[config.mk]
export PLATFORM = ihp-sg13g2
export DESIGN_NAME = audvid_output_core
export DESIGN_NICKNAME = d
export VERILOG_FILES = /design/src/rtl/audvid_output_core.sv
export SDC_FILE = /design/constraint.sdc
export NUM_CORES = 1
export LEC_CHECK = 0
export BUFFER_PORTS_ARGS = -buffer_cell sg13g2_buf_4
export CAP_MARGIN = 20
export CORE_MARGIN = 24
export CORE_UTILIZATION = 50
export DETAILED_ROUTE_END_ITERATION = 8
export GPL_TIMING_DRIVEN = 0
export PLACE_DENSITY = 0.79
export SYNTH_ARGS = -nofsm -noshare
export SYNTH_HDL_FRONTEND = slang
export SYNTH_SLANG_ARGS = --single-unit
export TNS_END_PERCENT = 20
[constraint.sdc]
create_clock -name CLK -period 1.8 [get_ports CLK]
set_input_delay 0.36 -clock CLK [delete_from_list [all_inputs] [get_ports CLK]]
set_output_delay 0.36 -clock CLK [all_outputs]
set_load 0.02 [all_outputs]
[src/rtl/audvid_output_core.sv]
// AudVid output core: SPI work strobes, Philips I2S serializer fed by a phase
// accumulator, and a CGA-order RGB565 palette for the TFT colour index.
`timescale 1ns/1ps

module audvid_output_core #(
    parameter int unsigned CLK_HZ    = 100_000_000,
    parameter int unsigned SAMPLE_HZ = 41_000,
    parameter logic [31:0] NCO_INC   = 32'd112_699_942
) (
    input  logic        CLK,
    input  logic        Reset,
    input  logic [3:0]  ColorIndex,
    output logic [15:0] Rgb565,
    input  logic [31:0] SampleData,
    output logic        SampleRequest,
    output logic        I2S_CLK,
    output logic        I2S_WS,
    output logic        I2S_DATA,
    output logic        TftTick,
    output logic        SdTick
);

    // A zero NCO_INC falls back to the increment derived from the two frequencies.
    localparam longint unsigned DERIVED_INC =
        ((64'(SAMPLE_HZ) << 38) + (64'(CLK_HZ) >> 1)) / 64'(CLK_HZ);
    localparam logic [31:0] INC = (NCO_INC != 32'd0) ? NCO_INC : DERIVED_INC[31:0];

    logic [2:0]  sdCnt;
    logic [3:0]  tftCnt;
    logic [31:0] phaseAcc;
    logic [32:0] phaseSum;
    logic        edgeTick;
    logic        i2sClkReg;
    logic        fallEdge;
    logic        frameStart;
    logic [4:0]  slot;
    logic [4:0]  nextSlot;
    logic [4:0]  bitSel;
    logic [31:0] frameReg;
    logic        wsReg;
    logic        dataReg;

    always_ff @(posedge CLK or negedge Reset) begin
        if (!Reset) begin
            sdCnt  <= '0;
            tftCnt <= '0;
        end else begin
            sdCnt  <= sdCnt + 3'd1;
            tftCnt <= tftCnt + 4'd1;
        end
    end

    assign SdTick  = &sdCnt;
    assign TftTick = &tftCnt;

    assign phaseSum   = {1'b0, phaseAcc} + {1'b0, INC};
    assign edgeTick   = phaseSum[32];
    assign fallEdge   = edgeTick & i2sClkReg;
    assign frameStart = fallEdge & (slot == 5'd31);
    assign nextSlot   = slot + 5'd1;
    // Philips one-bit delay: slot s carries frame bit (32 - s) mod 32.
    assign bitSel     = 5'd0 - nextSlot;

    always_ff @(posedge CLK or negedge Reset) begin
        if (!Reset) begin
            phaseAcc  <= '0;
            i2sClkReg <= 1'b0;
            slot      <= '0;
            frameReg  <= '0;
            wsReg     <= 1'b0;
            dataReg   <= 1'b0;
        end else begin
            phaseAcc <= phaseSum[31:0];
            if (edgeTick) begin
                i2sClkReg <= ~i2sClkReg;
            end
            // Slot 0 still shows right[0] of the outgoing word, read before the reload.
            if (fallEdge) begin
                slot    <= nextSlot;
                wsReg   <= nextSlot[4];
                dataReg <= frameReg[bitSel];
                if (frameStart) begin
                    frameReg <= SampleData;
                end
            end
        end
    end

    assign SampleRequest = frameStart;
    assign I2S_CLK       = i2sClkReg;
    assign I2S_WS        = wsReg;
    assign I2S_DATA      = dataReg;

    always_comb begin
        Rgb565 = 16'h0000;
        case (ColorIndex)
            4'd0:  Rgb565 = 16'h0000;
            4'd1:  Rgb565 = 16'h0015;
            4'd2:  Rgb565 = 16'h0540;
            4'd3:  Rgb565 = 16'h0555;
            4'd4:  Rgb565 = 16'hA800;
            4'd5:  Rgb565 = 16'hA815;
            4'd6:  Rgb565 = 16'hAAA0;
            4'd7:  Rgb565 = 16'hAD55;
            4'd8:  Rgb565 = 16'h52AA;
            4'd9:  Rgb565 = 16'h52BF;
            4'd10: Rgb565 = 16'h57EA;
            4'd11: Rgb565 = 16'h57FF;
            4'd12: Rgb565 = 16'hFAAA;
            4'd13: Rgb565 = 16'hFABF;
            4'd14: Rgb565 = 16'hFFEA;
            4'd15: Rgb565 = 16'hFFFF;
            default: Rgb565 = 16'h0000;
        endcase
    end

endmodule

==> qor.yml, run 1 <==
run_status: "finished, violations left"
violations: "max-fanout violations, negative setup slack"
critPathLaunchType: "flip-flop"
dieArea_mm2: 0.0263
layout_common_cells: "dfrbpq_1, buf_4, buf_1, mux2_1, xnor2_1"
criticalPathCategory: "flip-flop to primary output"
fin_skew_ns: 0.00394
track_usage_pct: 5.94
ys_types: 34
synth_area_mm2: 0.00653
globalplace.congestion: 0.574
yosys_warnings: 1
placed_cell_area_mm2: 0.00753
drive_above_1_share_pct: 24.3
yosysSeqAreaShare_pct: 57.8
nWellTaps: 0
cts_tree: "done"
drc: 0
cts.clk_slew.worst_paths_ns: 0.03
grt_setup_unrepaired: "yes"
nNetsFinal: 460
grt_antenna_before_repair: 0
area_growth_syn_to_layout_pct: 25.6
totalWireLength_um: 11100
port_buffers: 59
critPathMaxFanout: 4
tightestPinTransition_ns: 0.297
p_leak_nw: 339
yosys.area.top_type: "dfrbpq_1"
overflow: 0
ir_drop_uv: 6930
cp-end-kind: "primary output"
synth.net_count: 338
n_antenna_cell: 0
die_height_um: 162
start_util_pct: 52.1
final_common_cell: "dfrbpq_1"
reg2regPathDepth: 9
power_density_mw_per_mm2: 434
slew_headroom_pct: 88.2
design_area_mm2: 0.00820
finalSetupViolations: 1
fmax_ghz: 0.553
hpwlAfterDp_um: 8500
setup_tns_ns: -0.00962
syn_avg_cell_area_um2: 21.8
finalCritPeriodShare_pct: 101
io-pin-count: 60
coreArea_mm2: 0.0125
hold_class: "input pin to flip-flop"
grt_pass1_wl_um: 17400
via_count: 2482
num_rows: 29
drt_pass1_iterations: 4
hold_path_depth: 2
maxSlewViolCount: 0
antenna_left: 0
dr.first_iter.drc_count: 132
cap_violations: 0
fin_ws_ns: -0.00962
grt_pass1_vias: 2643
synth.ff_latch_count: 77
clock_sinks: 77
cp.required_ns: 1.44
ctsLongestPathBuffers: 2
drv_fanout: 1
synth_top_area_share_pct: 57.8
hold_viol_final: 0
root_buffer: "buf_4"
synthTopCellsByArea: "dfrbpq_1, mux2_1, xnor2_1"
wl_per_cell_um: 26.3
clock_latency_ns: 0.33
power.total_mw: 3.56
syn_inst: 300
grt_max_degree: 17
die_w_um: 162
via_per_inst: 5.87
numCtsBuffers: 17
fin_crit_ns: 1.81
cp.arrival_ns: 1.45
h-tree-depth: 4
## report_power, final
group          switching (mW)  internal (mW)  total [mW]
sequential             0.0119           2.28        2.30
combinational          0.0620         0.0907       0.153
clock                   0.436          0.674        1.11
## critical path: stages, from the launching register on
cell and delay, ns:
dfrbpq_2 0.20, nand4_1 0.18, nor2b_2 0.14, a21o_2 0.14, a21oi_2 0.09, o21ai_1 0.11
buf_8 0.10, buf_16 0.07, inv_8 0.02, buf_16 0.06
## registers in the layout, indices dropped and copies added, names as in the netlist
signal and flops:
I2S_DATA 1, I2S_CLK 1, I2S_WS 1, sdCnt 3, slot 4, phaseAcc 31
frameReg 32, tftCnt 4
## per-stage QoR
stage	cells	utilization (%)	hold WS, ns	setup slack [ns]
detailed placement	379	60.1	0.272	-0.201
global placement	359	59.0	0.266	0.200
floorplan	300	-	0.254	0.295
global route	423	65.4	0.190	-0.105
CTS	412	64.8	0.204	-0.0797
finish	423	65.4	0.216	-0.00962
## worst paths after layout
kind	slack, ns	to	startpoint
max	-0.01	SampleRequest	phaseAcc[5]
min	0.22	frameReg[29]	SampleData[29]
max reg2reg	0.15	frameReg[20]	phaseAcc[16]
min reg2reg	0.28	tftCnt[2]	tftCnt[2]
max in group asynchronous	0.65	phaseAcc[21]	Reset
min in group asynchronous	0.35	slot[1]	Reset
## layout make-up
cell class	instances	area, um^2
Clock inverter	3	16.3
Fill cell	576	4330
Clock buffer	17	392
Buffer	23	301
Sequential cell	77	3790
Timing Repair Buffer	103	1230
Inverter	14	88.9
Multi-Input combinational cell	186	2380
## Yosys cell counts
library cell / instances
a21o_1: 1
a21o_2: 1
a21oi_1: 5
a21oi_2: 1
a221oi_1: 3
a22oi_1: 4
and2_1: 6
and3_1: 2
and4_1: 2
buf_1: 17
buf_16: 3
buf_2: 2
buf_8: 1
dfrbpq_1: 77
inv_1: 14
mux2_1: 32
mux2_2: 3
mux4_1: 5
nand2_1: 10
nand2b_1: 15
nand3_1: 6
nand3b_1: 2
nand4_1: 1
nor2_1: 17
nor2b_1: 7
nor3_1: 4
nor4_1: 1
o21ai_1: 18
or2_1: 2
or3_1: 2
or3_2: 1
or4_1: 1
xnor2_1: 19
xor2_1: 15
## routing by layer
| layer | part of all wire (%) | vias up | wire [um] | GRT usage, % |
|---|---|---|---|---|
| Metal5 | 0 | - | 0 | 0 |
| Metal3 | 45 | 35 | 4980 | 9.48 |
| Metal4 | 2.5 | 0 | 276 | 0.138 |
| Metal2 | 53 | 1124 | 5890 | 14.7 |
| Metal1 | - | 1323 | - | - |
## repair_timing
action,in CTS,in global routing
gates resized for setup,18,7
pin swaps,4,10
setup endpoints to repair,5,17
setup buffers,13,12
hold endpoints to repair,0,0
hold buffers,0,0
## cell families after synthesis
kind of cell / Yosys count / synth area share [%]
simple gates: 79 / 11.0
flops: 77 / 57.8
mux: 40 / 12.7
buf+inv: 37 / 5.78
xor+xnor: 34 / 7.56
compound gates: 33 / 5.17
Power figures use the tool's default switching activity.
==> run 2: changes to the inputs <==
Settings changed: CAP_MARGIN 20 to 0, CORE_UTILIZATION 50 to 56, PLACE_DENSITY 0.79 to 0.86.
==> run 2 against run 1 <==
Net effect: the run still ends with max-fanout violations, negative setup slack unresolved; largest power group unchanged; setup slack got worse by 0.0072 ns; clock-buffer cell count unchanged; non-clock buffer count unchanged; via count increased by 4.1%; final cell count unchanged; worst hold slack got worse by 0.00073 ns; first-iteration DRC count increased by 26%; combinational power about the same.
==> qor.yml, run 2 (synthesis gave the netlist of run 1 again) <==
cts_tree: "done"
grt_antenna_before_repair: 0
top_register: "frameReg"
fin_skew_ns: 0.00720
run_status: "finished, violations left"
cp-end-kind: "primary output"
layout_common_cells: "dfrbpq_1, buf_4, buf_1, mux2_1, xnor2_1"
cp_common_cell: "buf_16"
r2r_setup_slack_ns: 0.14
fin_crit_ns: 1.82
power_density_mw_per_mm2: 433
cap_violations: 0
cp_slowest_stage_delay_ns: 0.22
dieArea_mm2: 0.0243
p_leak_nw: 249
clock_latency_ns: 0.33
dr.first_iter.drc_count: 166
coreArea_mm2: 0.0110
drv_fanout: 1
drc: 0
finalSetupViolations: 1
slew_headroom_pct: 88.9
via_per_inst: 6.11
drt_pass1_iterations: 4
final_common_cell: "dfrbpq_1"
holdWs_ns: 0.215
globalplace.congestion: 0.573
dp_slack_ns: -0.167
totalWireLength_um: 11500
crit_slowest_cell: "dfrbpq_1"
antenna_left: 0
criticalPathCategory: "flip-flop to primary output"
finalCritPeriodShare_pct: 101
h-tree-depth: 4
fmax_ghz: 0.550
cp.arrival_ns: 1.46
critPathMaxFanout: 4
io-pin-count: 60
grt_pass1_vias: 2615
overflow: 0
n_antenna_cell: 0
hold_class: "input pin to flip-flop"
wl_per_cell_um: 27.3
grt_pass1_wl_um: 17900
hold_viol_final: 0
power.total_mw: 3.55
hpwlAfterDp_um: 8580
grt_setup_unrepaired: "yes"
port_buffers: 59
die_w_um: 156
grt_max_degree: 17
top_regs: "frameReg x32, phaseAcc x31"
start_util_pct: 59.5
cp.buffers_inverters: 4
violations: "max-fanout violations, negative setup slack"
cp.required_ns: 1.44
hold_buffers: 0
drive_above_1_share_pct: 24.6
nNetsFinal: 460
cts.clk_slew.worst_paths_ns: 0.03
track_usage_pct: 6.74
area_growth_syn_to_layout_pct: 25.6
clock_sinks: 77
fin_util_pct: 74.7
nWellTaps: 0
fin_ws_ns: -0.0168
critPathLaunchType: "flip-flop"
tightestPinTransition_ns: 0.278
path_delay_family: "compound AO/OA/AOI/OAI gates"
die_height_um: 156
via_count: 2585
placed_cell_area_mm2: 0.00754
maxSlewViolCount: 0
root_buffer: "buf_4"
path_cells: "nand4_1 > nor2b_2 > a21o_2 > a21oi_2 > o21ai_1 > buf_8 > buf_16 > inv_8 > buf_16"
design_area_mm2: 0.00820
ir_drop_uv: 4110
ctsLongestPathBuffers: 2
largest_register_ffs: 32
num_rows: 27
numCtsBuffers: 17
run 2: area by class of cell:
class                      count  area, um^2
buffer                        23         301
clock buffer                  17         392
clock inverter                 3        16.3
fill                         426        2780
inverter                      14        88.9
multi-input combinational    186        2380
sequential                    77        3790
timing repair buffer         103        1230
run 2: path summary, 6_finish.rpt:
kind                          startpoint             to  cells after the start
max                          phaseAcc[5]  SampleRequest                      9
min                        SampleData[6]    frameReg[6]                      2
max reg2reg                      slot[1]       I2S_DATA                     11
min reg2reg                  phaseAcc[1]    phaseAcc[1]                      1
max in group asynchronous          Reset   phaseAcc[31]                      5
min in group asynchronous          Reset   phaseAcc[24]                      3
run 2: stage by stage:
step | instances | TNS, ns
after floorplan | 300 | 0
after global placement | 359 | 0
after detailed placement | 380 | -0.167
after CTS | 416 | -0.0698
after global routing | 423 | -0.140
final | 423 | -0.0168
run 2: timing repair:
action | in CTS | in global routing
setup endpoints to repair | 1 | 17
setup buffers | 16 | 8
gates resized for setup | 19 | 7
pin swaps | 7 | 10
run 2: layer usage:
metal	wire length, um	global-route usage, %	vias to the layer above
Metal1	-	-	1321
Metal2	6130	17.9	1183
Metal3	5050	10.0	81
Metal4	370	0	0
Metal5	0	0	-
run 2: power breakdown:
group	total (mW)	switching [mW]	internal, mW
clock	1.10	0.428	0.674
combinational	0.154	0.0627	0.0909
sequential	2.30	0.0129	2.28
total	3.55	0.503	3.05
==> run 3: changes to the inputs <==
Settings changed: CORE_UTILIZATION 56 to 61, PLACE_DENSITY 0.86 to 0.92.
Clock period 1.8 ns to 2.22 ns, I/O delays scaled along.
==> run 3 against run 2 <==
Net effect: the run ends with max-fanout violations unresolved; global-route usage rose by 0.74 points; worst hold slack better by 0.066 ns; clock-buffer cell count is the same; setup slack better by 0.12 ns; final area decreased by 1.5%; non-clock buffer count down 12; first-iteration DRC count is 15% higher; critical path type unchanged.
==> qor.yml, run 3 (synthesis gave the netlist of run 1 again) <==
run_status: "finished, violations left"
violations: "max-fanout violations"
hold_class: "flip-flop to flip-flop"
crit_slowest_cell: "dfrbpq_2"
ctsLongestPathBuffers: 2
coreArea_mm2: 0.0101
io-pin-count: 60
cp_slowest_stage_delay_ns: 0.21
cp.buffers_inverters: 5
hold_viol_final: 0
path_cells: "nand3_1 > or3_1 > a21o_2 > a21oi_2 > o21ai_1 > buf_8 > buf_16 > buf_8 > inv_2 > buf_8"
clock_latency_ns: 0.33
critPathMaxFanout: 8
cap_violations: 0
p_seq_share_pct: 64.5
largest_register_ffs: 32
finalSetupViolations: 0
path_delay_family: "compound AO/OA/AOI/OAI gates"
cts.clk_slew.worst_paths_ns: 0.03
cp.required_ns: 1.78
die_w_um: 151
fin_crit_ns: 2.12
dr.first_iter.drc_count: 191
ir_drop_uv: 2420
cp-end-kind: "primary output"
nWellTaps: 0
port_buffers: 59
grt_pass1_vias: 2656
fmax_ghz: 0.473
pwr-share-comb_pct: 4.4
dp_slack_ns: 0.0886
die_height_um: 151
final_common_cell: "dfrbpq_1"
setup_tns_ns: 0
n_antenna_cell: 0
p_leak_nw: 207
fin_skew_ns: 0.00298
wl_per_cell_um: 30.2
area_growth_syn_to_layout_pct: 23.7
dp.cells: 379
fin_ws_ns: 0.104
layout_common_cells: "dfrbpq_1, buf_4, buf_1, mux2_1"
totalWireLength_um: 12400
tightestPinTransition_ns: 0.280
numCtsBuffers: 17
fin_util_pct: 79.6
nNetsFinal: 448
drt_pass1_iterations: 4
p_sw_share_pct: 14.4
p_int_mw: 2.47
start_util_pct: 64.3
cts_tree: "done"
fillers: 345
antenna_left: 0
drc: 0
drive_above_1_share_pct: 23.8
slew_headroom_pct: 88.8
maxSlewViolCount: 0
root_buffer: "buf_4"
via_count: 2612
hold_buffers: 0
power_density_mw_per_mm2: 358
final_cells: 411
cp.arrival_ns: 1.67
critPathLaunchType: "flip-flop"
power.total_mw: 2.89
grt_antenna_before_repair: 0
h-tree-depth: 4
via_per_inst: 6.36
pwr-share-clk_pct: 31.1
track_usage_pct: 7.49
top_regs: "frameReg x32, phaseAcc x31"
grt_pass1_wl_um: 19200
drv_fanout: 1
dieArea_mm2: 0.0229
power_switching_mw: 0.415
overflow: 0
globalplace.congestion: 0.565
num_rows: 26
top_register: "frameReg"
cp_common_cell: "buf_8"
criticalPathCategory: "flip-flop to primary output"
finalCritPeriodShare_pct: 95.3
grt_max_degree: 17
clock_sinks: 77
hpwlAfterDp_um: 9250
run 3: cell types whose count changed in the layout (fill, tap and decap cells not counted), sizes merged:
cell / previous run / this run
buf: 143 / 131
run 3: path summary, 6_finish.rpt:
| path | cells after the start | end | from | slack, ns |
|---|---|---|---|---|
| worst max-delay path | 10 | SampleRequest | phaseAcc[6] | 0.10 |
| worst min-delay path | 1 | tftCnt[1] | tftCnt[1] | 0.28 |
| worst max register to register | 10 | frameReg[16] | phaseAcc[1] | 0.24 |
| worst min register to register | 1 | tftCnt[1] | tftCnt[1] | 0.28 |
| max in group asynchronous | 4 | phaseAcc[19] | Reset | 1.21 |
| min in group asynchronous | 2 | frameReg[21] | Reset | 0.46 |
run 3: final cells by class:
cell class              count  area (um^2)  area share [%]
clock buffers              17          392            4.86
inverters                  14         78.0           0.967
clock inverters             3         16.3           0.202
flip-flops and latches     77         3780            46.9
repair buffers             91         1120            13.9
multi-input cells         186         2380            29.5
plain buffers              23          301            3.73
run 3: what timing repair did:
action                     CTS  global route
setup endpoints to repair    1             1
setup buffers                6             6
resized for setup            4            10
pin swaps                    4             7
run 3: per-stage QoR:
stage	hold WS (ns)	cell area (um^2)
detailed placement	0.267	7530
finish	0.281	8070
CTS	0.281	7990
floorplan	0.254	6530
global route	0.265	8070
global placement	0.267	7380
run 3: power by group through the flow:
| stage | clock (mW) | combinational (mW) | sequential (mW) |
|---|---|---|---|
| floorplan | 0 | 0.0414 | 1.87 |
| global placement | 0 | 0.115 | 1.88 |
| detailed placement | 0 | 0.126 | 1.88 |
| CTS | 0.906 | 0.127 | 1.86 |
| global route | 0.968 | 0.135 | 1.86 |
| finish | 0.898 | 0.126 | 1.86 |
run 3: metal layers:
metal   global-route usage, %  vias to the layer above  routed length [um]
Metal5                      0                        -                  15
Metal4                  0.290                        3                 693
Metal3                   10.8                      103                5070
Metal2                   20.0                     1206                6610
Metal1                      -                     1300                   -
